$ cat config.mk
export PLATFORM = ihp-sg13g2
export DESIGN_NAME = chunked_subtractor
export DESIGN_NICKNAME = d
export VERILOG_FILES = /design/src/rtl/chunked_subtractor.sv
export SDC_FILE = /design/constraint.sdc
export NUM_CORES = 1
export LEC_CHECK = 0
export BUFFER_PORTS_ARGS = -buffer_cell sg13g2_buf_1
export CAP_MARGIN = 15
export CORE_MARGIN = 24
export CORE_UTILIZATION = 41
export CTS_CLUSTER_DIAMETER = 30
export DETAILED_ROUTE_END_ITERATION = 7
export HOLD_SLACK_MARGIN = 0.05
export PLACE_DENSITY = 0.68
export RECOVER_POWER = 50
export SETUP_SLACK_MARGIN = 0.1
export SYNTH_ARGS = -nofsm -noshare
export SYNTH_HDL_FRONTEND = slang
export SYNTH_SLANG_ARGS = --single-unit
$ cat constraint.sdc
create_clock -name clk -period 1.9 [get_ports clk]
set_input_delay 0.475 -clock clk [delete_from_list [all_inputs] [get_ports clk]]
set_output_delay 0.475 -clock clk [all_outputs]
set_load 0.01 [all_outputs]
$ cat src/rtl/chunked_subtractor.sv
// Multi-cycle subtractor: diff = minuend - subtrahend - borrow_in, CHUNK_WID bits per clock.
// Define SUB_FLAGS_EN to add the registered zero and overflow flag outputs.
module chunked_subtractor #(
  parameter int DATA_WID  = 32,
  parameter int CHUNK_WID = 8
) (
  input  logic                clk,
  input  logic                rst,
  input  logic                in_valid,
  output logic                in_ready,
  input  logic [DATA_WID-1:0] minuend,
  input  logic [DATA_WID-1:0] subtrahend,
  input  logic                borrow_in,
  output logic                out_valid,
  input  logic                out_ready,
  output logic [DATA_WID-1:0] diff,
`ifdef SUB_FLAGS_EN
  output logic                zero,
  output logic                overflow,
`endif
  output logic                borrow_out
);

  localparam int NUM_CHUNKS = DATA_WID / CHUNK_WID;
  localparam int IDX_W      = (NUM_CHUNKS > 1) ? $clog2(NUM_CHUNKS) : 1;
  localparam logic [IDX_W-1:0] LAST_IDX = IDX_W'(NUM_CHUNKS - 1);
  localparam int MSB        = DATA_WID - 1;

  typedef enum logic [1:0] {IDLE, RUN, DONE} state_t;

  state_t                state, state_nxt;
  logic [DATA_WID-1:0]   a_q, b_q, diff_q, diff_nxt;
  logic [IDX_W-1:0]      idx;
  logic                  borrow_reg, borrow_out_q, chunk_bout;
  logic [CHUNK_WID-1:0]  chunk_diff;

  // Subtraction as A + ~B + ~borrow; the borrow out is the inverted carry.
  function automatic logic [CHUNK_WID:0] chunk_sub(input logic [CHUNK_WID-1:0] a,
                                                   input logic [CHUNK_WID-1:0] b,
                                                   input logic bin);
    logic [CHUNK_WID:0] sum;
    sum = {1'b0, a} + {1'b0, ~b} + {{CHUNK_WID{1'b0}}, ~bin};
    return {~sum[CHUNK_WID], sum[CHUNK_WID-1:0]};
  endfunction

  always_comb begin
    {chunk_bout, chunk_diff} = chunk_sub(a_q[int'(idx)*CHUNK_WID +: CHUNK_WID],
                                         b_q[int'(idx)*CHUNK_WID +: CHUNK_WID],
                                         borrow_reg);
    diff_nxt = diff_q;
    diff_nxt[int'(idx)*CHUNK_WID +: CHUNK_WID] = chunk_diff;
  end

  always_comb begin
    state_nxt = state;
    case (state)
      IDLE:    if (in_valid) state_nxt = RUN;
      RUN:     if (idx == LAST_IDX) state_nxt = DONE;
      DONE:    if (out_ready) state_nxt = IDLE;
      default: state_nxt = IDLE;
    endcase
  end

  always_ff @(posedge clk) begin
    if (rst) begin
      state        <= IDLE;
      idx          <= '0;
      borrow_reg   <= 1'b0;
      diff_q       <= '0;
      borrow_out_q <= 1'b0;
`ifdef SUB_FLAGS_EN
      zero         <= 1'b0;
      overflow     <= 1'b0;
`endif
    end else begin
      state <= state_nxt;
      case (state)
        IDLE: begin
          if (in_valid) begin
            a_q        <= minuend;
            b_q        <= subtrahend;
            borrow_reg <= borrow_in;
            idx        <= '0;
          end
        end
        RUN: begin
          diff_q     <= diff_nxt;
          borrow_reg <= chunk_bout;
          idx        <= idx + 1'b1;
          // Last chunk: publish the final borrow and flags as DONE is entered.
          if (idx == LAST_IDX) begin
            idx          <= '0;
            borrow_out_q <= chunk_bout;
`ifdef SUB_FLAGS_EN
            zero         <= (diff_nxt == '0);
            overflow     <= (a_q[MSB] != b_q[MSB]) && (diff_nxt[MSB] != a_q[MSB]);
`endif
          end
        end
        default: ;
      endcase
    end
  end

  assign in_ready   = (state == IDLE);
  assign out_valid  = (state == DONE);
  assign diff       = diff_q;
  assign borrow_out = borrow_out_q;

endmodule

==> results of run 1 <==
==> through the flow <==
stage | std cells | cell area (sq um) | hold slack [ns] | worst slack (ns)
after floorplan | 511 | 9750 | 0.299 | 0.401
after global placement | 619 | 10400 | 0.286 | 0.224
after detailed placement | 619 | 10400 | 0.291 | 0.103
after CTS | 646 | 11200 | 0.300 | 0.106
after global routing | 650 | 11200 | 0.314 | 0.0766
final | 650 | 11200 | 0.297 | 0.199
==> layout make-up <==
type                            count  area [sq um]
Clock buffer                       17           749
Clock inverter                     10          54.4
Fill cell                        1197         10100
Inverter                            5          27.2
Multi-Input combinational cell    275          3590
Sequential cell                   102          5000
Tie cell                          102           740
Timing Repair Buffer              139          1030
==> worst max-delay path: stages (launching register included) <==
cell	delay, ns
dfrbpq_1	0.19
buf_2	0.19
mux4_1	0.28
nand2b_1	0.11
nand4_1	0.07
buf_1	0.12
nand2_1	0.06
a221oi_1	0.21
xnor2_1	0.14
buf_2	0.12
a21oi_1	0.08
==> logic make-up after synthesis <==
| group | count (synthesis) | share of synthesized area |
|---|---|---|
| multiplexers | 82 | 0.201 |
| buffers and inverters | 32 | 0.0467 |
| AO/OA/AOI/OAI | 73 | 0.0791 |
| other | 1 | 0.000805 |
| XOR/XNOR | 9 | 0.0145 |
| flip-flops | 102 | 0.554 |
| AND/OR/NAND/NOR | 111 | 0.104 |
==> Yosys cell counts <==
| cell | number | area [sq um] |
|---|---|---|
| and2_1 | 3 | 27.2 |
| xor2_1 | 1 | 14.5 |
| tiehi | 1 | 7.26 |
| buf_2 | 4 | 36.3 |
| nor2_2 | 1 | 10.9 |
| nand4_1 | 1 | 10.9 |
| nor4_1 | 1 | 10.9 |
| mux2_2 | 1 | 20.0 |
| nand2_2 | 1 | 10.9 |
| xnor2_1 | 8 | 116 |
| a221oi_1 | 2 | 29.0 |
| nor2_1 | 19 | 138 |
| nand2b_2 | 1 | 14.5 |
| and3_2 | 1 | 12.7 |
| mux4_1 | 16 | 610 |
| buf_16 | 5 | 227 |
| nand2b_1 | 16 | 145 |
| or3_1 | 1 | 12.7 |
| inv_1 | 5 | 27.2 |
| nor3_2 | 1 | 16.3 |
| and3_1 | 3 | 38.1 |
| nor2b_1 | 9 | 81.6 |
| or2_1 | 3 | 27.2 |
| nand3_1 | 4 | 36.3 |
| dfrbpq_1 | 102 | 5000 |
| mux2_1 | 65 | 1180 |
| a21o_1 | 4 | 50.8 |
| buf_1 | 18 | 131 |
| a21oi_2 | 3 | 43.5 |
| a22oi_1 | 5 | 54.2 |
| nor3_1 | 4 | 36.3 |
| a21oi_1 | 36 | 327 |
| o21ai_1 | 23 | 209 |
| nand2_1 | 42 | 305 |
==> power by group <==
part	switching [uW]	total (uW)	internal [uW]
Clock	624	1900	1280
Combinational	506	979	472
Sequential	111	3380	3270
==> metal layers <==
metal / track usage / vias to the layer above / share of wire
Metal4: 0 / 0 / 0.011
Metal3: 0.103 / 29 / 0.47
Metal1: - / 1918 / -
Metal5: 0 / - / 0
Metal2: 0.149 / 1540 / 0.52
==> repair_timing <==
action	in CTS	in global routing
resized for setup	0	2
setup endpoints to repair	0	19
setup buffers	0	4
==> final timing paths <==
path	end	depth (start not counted)
min reg2reg	diff[18]	2
min	diff[18]	2
max	diff[29]	10
max reg2reg	diff[29]	10
==> flow_summary.yaml, run 1 <==
run_status:
  status: "finished, violations left"
  violations: "max-fanout violations"
drt:
  metal2_length_um: 8930
  wl_metal3_um: 8150
  vias_per_cell: 5.36
  wirelength_um: 17300
  dr.pass1.iters: 4
  wl_metal4_um: 186
  num_vias: 3487
  drt_iter0_drc: 112
  ant_nets: 0
  drc_errors: 0
  wire_per_inst_um: 26.6
die:
  core_sq_mm: 0.0212
  fp.dieW_um: 196
  taps: 0
  io_pins: 104
  initial_utilization: 0.424
  std_cell_rows: 38
  die_h_um: 196
  dieArea_sq_mm: 0.0385
placement:
  gp_routability_congestion: 0.538
  place_hpwl_um: 14400
  io_buffer_count: 103
final_layout:
  final_cell_mix: "130 x buf_1, 102 x dfrbpq_1, 102 x tiehi"
  final_layout_size_suffix_gt1_frac: 0.0538
  fin_util: 0.527
  area_delta_synth_final_pct: 24.1
  final_common_cell: "buf_1"
  n_antenna_cell: 0
  fin_nets: 711
timing:
  fmax_mhz: 588
  max-slew-margin-rel: 0.834
  clock-skew-final_ns: 0.00305
  tightest_slew_ns: 0.416
  min_period_over_period: 0.895
  final_hold_viol_count: 0
  drv_slew: 0
  drv_fanout: 1
  finalSetupViolations: 0
  setup_tns_ns: 0
  rsz0062_at_grt: "yes"
  period_minus_slack_ns: 1.70
critical_path:
  critPathLaunchType: "register"
  endpoint_kind: "register"
  cp.arrival_ns: 1.87
  critical_path.max_fanout: 7
  reg2reg_from: "idx[1]"
  critPathRequiredTime_ns: 2.06
  r2r_setup_slack_ns: 0.20
  critPathKind: "register to register"
  startpoint: "idx[1]"
clock_network:
  cts_buffer_depth: 2
  cts_sinks: 102
  root_buffer: "buf_8"
  htree_levels: 4
  cts_tree: "built"
  clk_pin_slew_ns: 0.03
  clk_latency_ns: 0.29
  cts_buffers: 17
  ctsHoldBuffers: 0
logic_synthesis:
  syn_inst: 410
  synth.distinct_cells: 34
  syn_avg_cell_area_sq_um: 22.0
  ys_warn_count: 1
  yosysSeqAreaShare: 0.554
  syn-cell-area_sq_mm: 0.00901
  synth_seq_cells: 102
hold_path:
  hp-class: "register to register"
  worstHoldStart: "diff[18]"
grt:
  grt_pass1_vias: 3921
  grt_pass1_wl_um: 26700
  antenna_found_initial: 0
  grt_util_all_layers: 0.0618
  grt_start_max_net_pins: 17
  grt_overflow: 0
run:
  drv_cap: 0
power:
  p_per_area_mw_per_mm2: 560
  p_total_uw: 6260
  ir_worst_vdd_mv: 7.20
  leakage_uw: 0.689
Note: power is estimated with default switching activity, not from simulation.
==> run 2: changes to the inputs <==
--- a/config.mk
+++ b/config.mk
@@ -8,11 +8,11 @@
 export BUFFER_PORTS_ARGS = -buffer_cell sg13g2_buf_1
 export CAP_MARGIN = 15
 export CORE_MARGIN = 24
-export CORE_UTILIZATION = 41
+export CORE_UTILIZATION = 40
 export CTS_CLUSTER_DIAMETER = 30
 export DETAILED_ROUTE_END_ITERATION = 7
 export HOLD_SLACK_MARGIN = 0.05
-export PLACE_DENSITY = 0.68
+export PLACE_DENSITY = 0.67
 export RECOVER_POWER = 50
 export SETUP_SLACK_MARGIN = 0.1
 export SYNTH_ARGS = -nofsm -noshare
==> run 2 against run 1 <==
- critical path depth is 2 lower
- core utilization is 1.7 points lower
- non-clock buffer count is 7 higher
- the flow still finishes with violations (max-fanout violations)
- largest cell class unchanged
==> flow_summary.yaml, run 2 (synthesis results as in run 1) <==
drt:
  num_vias: 3535
  wl_metal3_um: 7950
  drc_errors: 0
  wire_per_inst_um: 27.2
  metal2_length_um: 9540
  wl_metal4_um: 378
  wirelength_um: 17900
  ant_nets: 0
  drt_iter0_drc: 166
  dr.pass1.iters: 4
  vias_per_cell: 5.38
hold_path:
  hp-class: "register to register"
timing:
  rsz0062_at_grt: "no"
  finalSetupViolations: 0
  max-slew-margin-rel: 0.822
  min_period_over_period: 0.908
  clock-skew-final_ns: 0.00673
  tightest_slew_ns: 0.445
  final_hold_viol_count: 0
  drv_slew: 0
  period_minus_slack_ns: 1.73
  setup_tns_ns: 0
  drv_fanout: 1
  fmax_mhz: 579
grt:
  grt_pass1_vias: 3772
  grt_pass1_wl_um: 26500
  antenna_found_initial: 0
  grt_overflow: 0
  grt_util_metal3: 0.0979
  groute.layer.metal2.usage: 0.154
  grt_start_max_net_pins: 17
  grt_util_all_layers: 0.0619
  grt.metal4_usage: 0.00181
  grt_most_used_layer: "Metal2"
clock_network:
  root_buffer: "buf_8"
  clk_latency_ns: 0.30
  cts_buffer_depth: 2
  htree_levels: 4
  ctsHoldBuffers: 0
  cts_tree: "built"
  cts_buffers: 17
  cts_sinks: 102
  clk_pin_slew_ns: 0.03
critical_path:
  critPathRequiredTime_ns: 2.07
  critPathLaunchType: "register"
  worstPathCellList: "buf_2 > mux4_1 > nand2b_1 > a221oi_1 > o21ai_1 > mux2_2 > a21o_1 > a21oi_2"
  cp_slowest_stage_delay_ns: 0.28
  critical_path_buf_inv_count: 1
  cp.arrival_ns: 1.90
  path_delay_family: "compound AO/OA/AOI/OAI gates"
  endpoint_kind: "register"
  slowest_stage: "mux4_1"
  critPathKind: "register to register"
  critical_path.max_fanout: 8
die:
  initial_utilization: 0.408
  std_cell_rows: 39
  die_h_um: 198
  fp.dieW_um: 198
  taps: 0
  io_pins: 104
  core_sq_mm: 0.0221
  dieArea_sq_mm: 0.0392
run_status:
  violations: "max-fanout violations"
  status: "finished, violations left"
placement:
  place_hpwl_um: 14600
  io_buffer_count: 103
  gp_routability_congestion: 0.537
  postPlaceCellArea_sq_mm: 0.0104
power:
  p_seq_frac: 0.539
  leakage_uw: 0.735
  p_sw_uw: 1270
  clockPowerShare: 0.304
  p_per_area_mw_per_mm2: 560
  combPwrFrac: 0.157
  internal-power_uw: 5030
  ir_worst_vdd_mv: 13.6
  p_sw_frac: 0.202
final_layout:
  fin_area_sq_mm: 0.0112
  n_antenna_cell: 0
  area_delta_synth_final_pct: 24.8
  final_layout_size_suffix_gt1_frac: 0.0548
  final_cell_mix: "137 x buf_1, 102 x tiehi, 101 x dfrbpq_1"
  n_fill_cell: 1268
  final_common_cell: "buf_1"
  fin_nets: 718
run:
  drv_cap: 0
==> run 2: cell types whose count changed in the layout (fill, tap and decap cells not counted) <==
cell      delta
buf_1        +7
buf_2        -1
buf_4        +1
dfrbpq_1     -1
dfrbpq_2     +1
==> run 2: cell type report <==
type                    count  area, sq um  area share
clock inverters            10         54.4     0.00484
clock buffers              17          749      0.0666
multi-input cells         275         3590       0.319
tie cells                 102          740      0.0658
flip-flops and latches    102         5000       0.445
repair buffers            146         1090      0.0967
inverters                   5         27.2     0.00242
==> run 2: power groups by stage <==
stage                     Sequential [uW]  Combinational [uW]  Clock (uW)
after floorplan                      3370                 718           0
after global placement               3420                 922           0
after detailed placement             3430                 946           0
after CTS                            3400                 952        1960
after global routing                 3420                1100        2040
final                                3400                 990        1910
==> run 2: per-layer routing <==
metal | share of wire | up-vias
Metal1 | - | 1934
Metal2 | 0.53 | 1542
Metal3 | 0.44 | 59
Metal4 | 0.021 | 0
Metal5 | 0 | -
==> run 2: worst register-to-register path, delay by kind of cell, from the launching register on <==
family / cells / stage delay [ns]
AOI/OAI and AO/OA: 4 / 0.61
DFF: 1 / 0.27
muxes: 2 / 0.45
and+or+nand+nor: 1 / 0.13
buffers and inverters: 1 / 0.14
==> run 2: metrics by stage <==
stage / total power, uW / util / hold WS [ns] / setup slack (ns) / cells
after floorplan: 4090 / - / 0.299 / 0.401 / 511
after global placement: 4340 / 0.470 / 0.287 / 0.155 / 621
after detailed placement: 4370 / 0.470 / 0.292 / 0.0850 / 621
after CTS: 6320 / 0.507 / 0.301 / 0.167 / 648
after global routing: 6570 / 0.509 / 0.309 / 0.0780 / 657
final: 6300 / 0.509 / 0.298 / 0.174 / 657
==> run 2: path summary, 6_finish.rpt <==
kind         slack, ns  cells after the start      from  endpoint
max reg2reg       0.17                      8    idx[0]  diff[23]
min               0.30                      2  diff[17]  diff[17]
max               0.17                      8    idx[0]  diff[23]
min reg2reg       0.30                      2  diff[17]  diff[17]
==> run 2: repair_timing <==
action	in CTS	in global routing
setup endpoints to repair	2	21
resized for setup	1	3
pin swaps	0	5
setup buffers	0	9
==> run 3: changes to the inputs <==
--- a/config.mk
+++ b/config.mk
@@ -12,8 +12,7 @@
 export CTS_CLUSTER_DIAMETER = 30
 export DETAILED_ROUTE_END_ITERATION = 7
 export HOLD_SLACK_MARGIN = 0.05
-export PLACE_DENSITY = 0.67
-export RECOVER_POWER = 50
+export REMOVE_ABC_BUFFERS = 1
 export SETUP_SLACK_MARGIN = 0.1
 export SYNTH_ARGS = -nofsm -noshare
 export SYNTH_HDL_FRONTEND = slang
==> run 3 against run 2 <==
- worst setup slack improved by 0.040 ns
- sequential share of layout area about the same
- register-to-register slack improved by 0.04 ns
- die area did not move
- critical endpoint is now diff[5]
- via count fell by 2.4%
- final area is essentially flat
- the run still ends with max-fanout violations unresolved
- first-iteration DRC count down 25%
- cell count unchanged
- critical path type unchanged
- clock skew down 0.0032 ns
==> flow_summary.yaml, run 3 (synthesis results as in run 1) <==
run_status:
  status: "finished, violations left"
  violations: "max-fanout violations"
drt:
  drc_errors: 0
  ant_nets: 0
  wire_per_inst_um: 26.4
  vias_per_cell: 5.25
  wirelength_um: 17300
  dr.pass1.iters: 4
  drt_iter0_drc: 125
  num_vias: 3451
die:
  initial_utilization: 0.408
  std_cell_rows: 39
  io_pins: 104
  core_sq_mm: 0.0221
  die_h_um: 198
  fp.dieW_um: 198
  dieArea_sq_mm: 0.0392
  taps: 0
critical_path:
  cp.arrival_ns: 1.86
  critical_path.max_fanout: 6
  ff2ff_path_depth: 10
  critical_path_buf_inv_count: 3
  path_delay_family: "buffers and inverters"
  r2r_setup_slack_ns: 0.21
  reg2reg_from: "idx[0]"
  slowest_stage: "mux4_1"
  critPathLaunchType: "register"
  r2r-end: "diff[5]"
  critPathKind: "register to register"
  cp_slowest_stage_delay_ns: 0.29
  critPathMostFrequentCell: "buf_2"
  endpoint_kind: "register"
  critPathRequiredTime_ns: 2.07
  worstPathCellList: "buf_2 > mux4_1 > nand2b_1 > nand4_1 > buf_1 > nand2_1 > a221oi_1 > xnor2_1 > buf_2 > a21oi_1"
clock_network:
  cts_tree: "built"
  cts_buffers: 17
  clk_pin_slew_ns: 0.03
  root_buffer: "buf_8"
  ctsHoldBuffers: 0
  clk_latency_ns: 0.29
  cts_sinks: 102
  htree_levels: 4
  cts_buffer_depth: 2
placement:
  gp_routability_congestion: 0.546
  io_buffer_count: 103
  postPlaceCellArea_sq_mm: 0.0104
  place_hpwl_um: 14500
  preCtsSetupSlack_ns: 0.115
run:
  drv_cap: 0
grt:
  grt_util_all_layers: 0.0603
  grt_start_max_net_pins: 17
  grt_pass1_wl_um: 26300
  grt_pass1_vias: 3803
  antenna_found_initial: 0
  grt_overflow: 0
timing:
  fmax_mhz: 593
  tightest_slew_ns: 0.366
  rsz0062_at_grt: "no"
  setup_ws_ns: 0.214
  final_hold_viol_count: 0
  min_period_over_period: 0.887
  finalSetupViolations: 0
  max-slew-margin-rel: 0.854
  clock-skew-final_ns: 0.00354
  drv_fanout: 1
  period_minus_slack_ns: 1.69
  drv_slew: 0
  holdWs_ns: 0.299
final_layout:
  fin_nets: 718
  final_common_cell: "buf_1"
  fin_util: 0.509
  fin_area_sq_mm: 0.0112
  n_antenna_cell: 0
  final_layout_size_suffix_gt1_frac: 0.0502
  area_delta_synth_final_pct: 24.6
  final_cell_mix: "139 x buf_1, 102 x dfrbpq_1, 102 x tiehi"
power:
  p_total_uw: 6260
  ir_worst_vdd_mv: 4.83
  p_per_area_mw_per_mm2: 557
  leakage_uw: 0.738
hold_path:
  hold_path_depth: 2
  worstHoldStart: "diff[10]"
  hp-class: "register to register"
  min_to: "diff[10]"
## run 3: cell types whose count changed in the layout (fill, tap and decap cells not counted)
cell | previous run | this run
dfrbpq_2 | 1 | 0
dfrbpq_1 | 101 | 102
buf_1 | 137 | 139
buf_2 | 7 | 6
buf_4 | 2 | 1
## run 3: per-layer routing
layer   global-route usage  wire length (um)  vias up
Metal1                   -                 -     1927
Metal2               0.139              8660     1502
Metal3               0.106              8600       22
Metal4                   0                84        0
Metal5                   0                 0        -
## run 3: worst max path at each step
stage                     cells past startpoint   start  slack [ns]        to
after floorplan                               3     rst       -1.29    a_q[0]
after global routing                          8  idx[0]        0.07  diff[23]
after global placement                        9  idx[0]        0.24  diff[21]
after CTS                                     9  idx[0]        0.15  diff[21]
after detailed placement                      7     rst        0.11   a_q[19]
final                                        10  idx[0]        0.21   diff[5]
## run 3: where the power goes
group          switching [uW]  internal (uW)  total [uW]
clock                     634           1280        1910
combinational             499            468         967
sequential                113           3270        3390
## run 3: through the flow
stage               instances  setup TNS, ns
global route              657              0
CTS                       651              0
floorplan                 484         -84.01
finish                    657              0
detailed placement        624              0
global placement          623              0
## run 3: final cells by class
class                      count  area, sq um
fill                        1265        10800
sequential                   102         5000
multi-input combinational    275         3590
timing repair buffer         146         1080
clock buffer                  17          749
tie                          102          740
clock inverter                10         54.4
inverter                       5         27.2
## run 3: tightest hold or removal path: cells and delay by family (launching register included)
family	cells	cell delay [ns]
AOI/OAI and AO/OA	1	0.05
DFF	1	0.17
and+or+nand+nor	1	0.03
## run 3: timing repair
action / CTS / global route
endpoints found under the hold margin: 0 / 0
setup buffers: 0 / 6
endpoints found under the setup margin: 0 / 18
gates resized for setup: 0 / 1
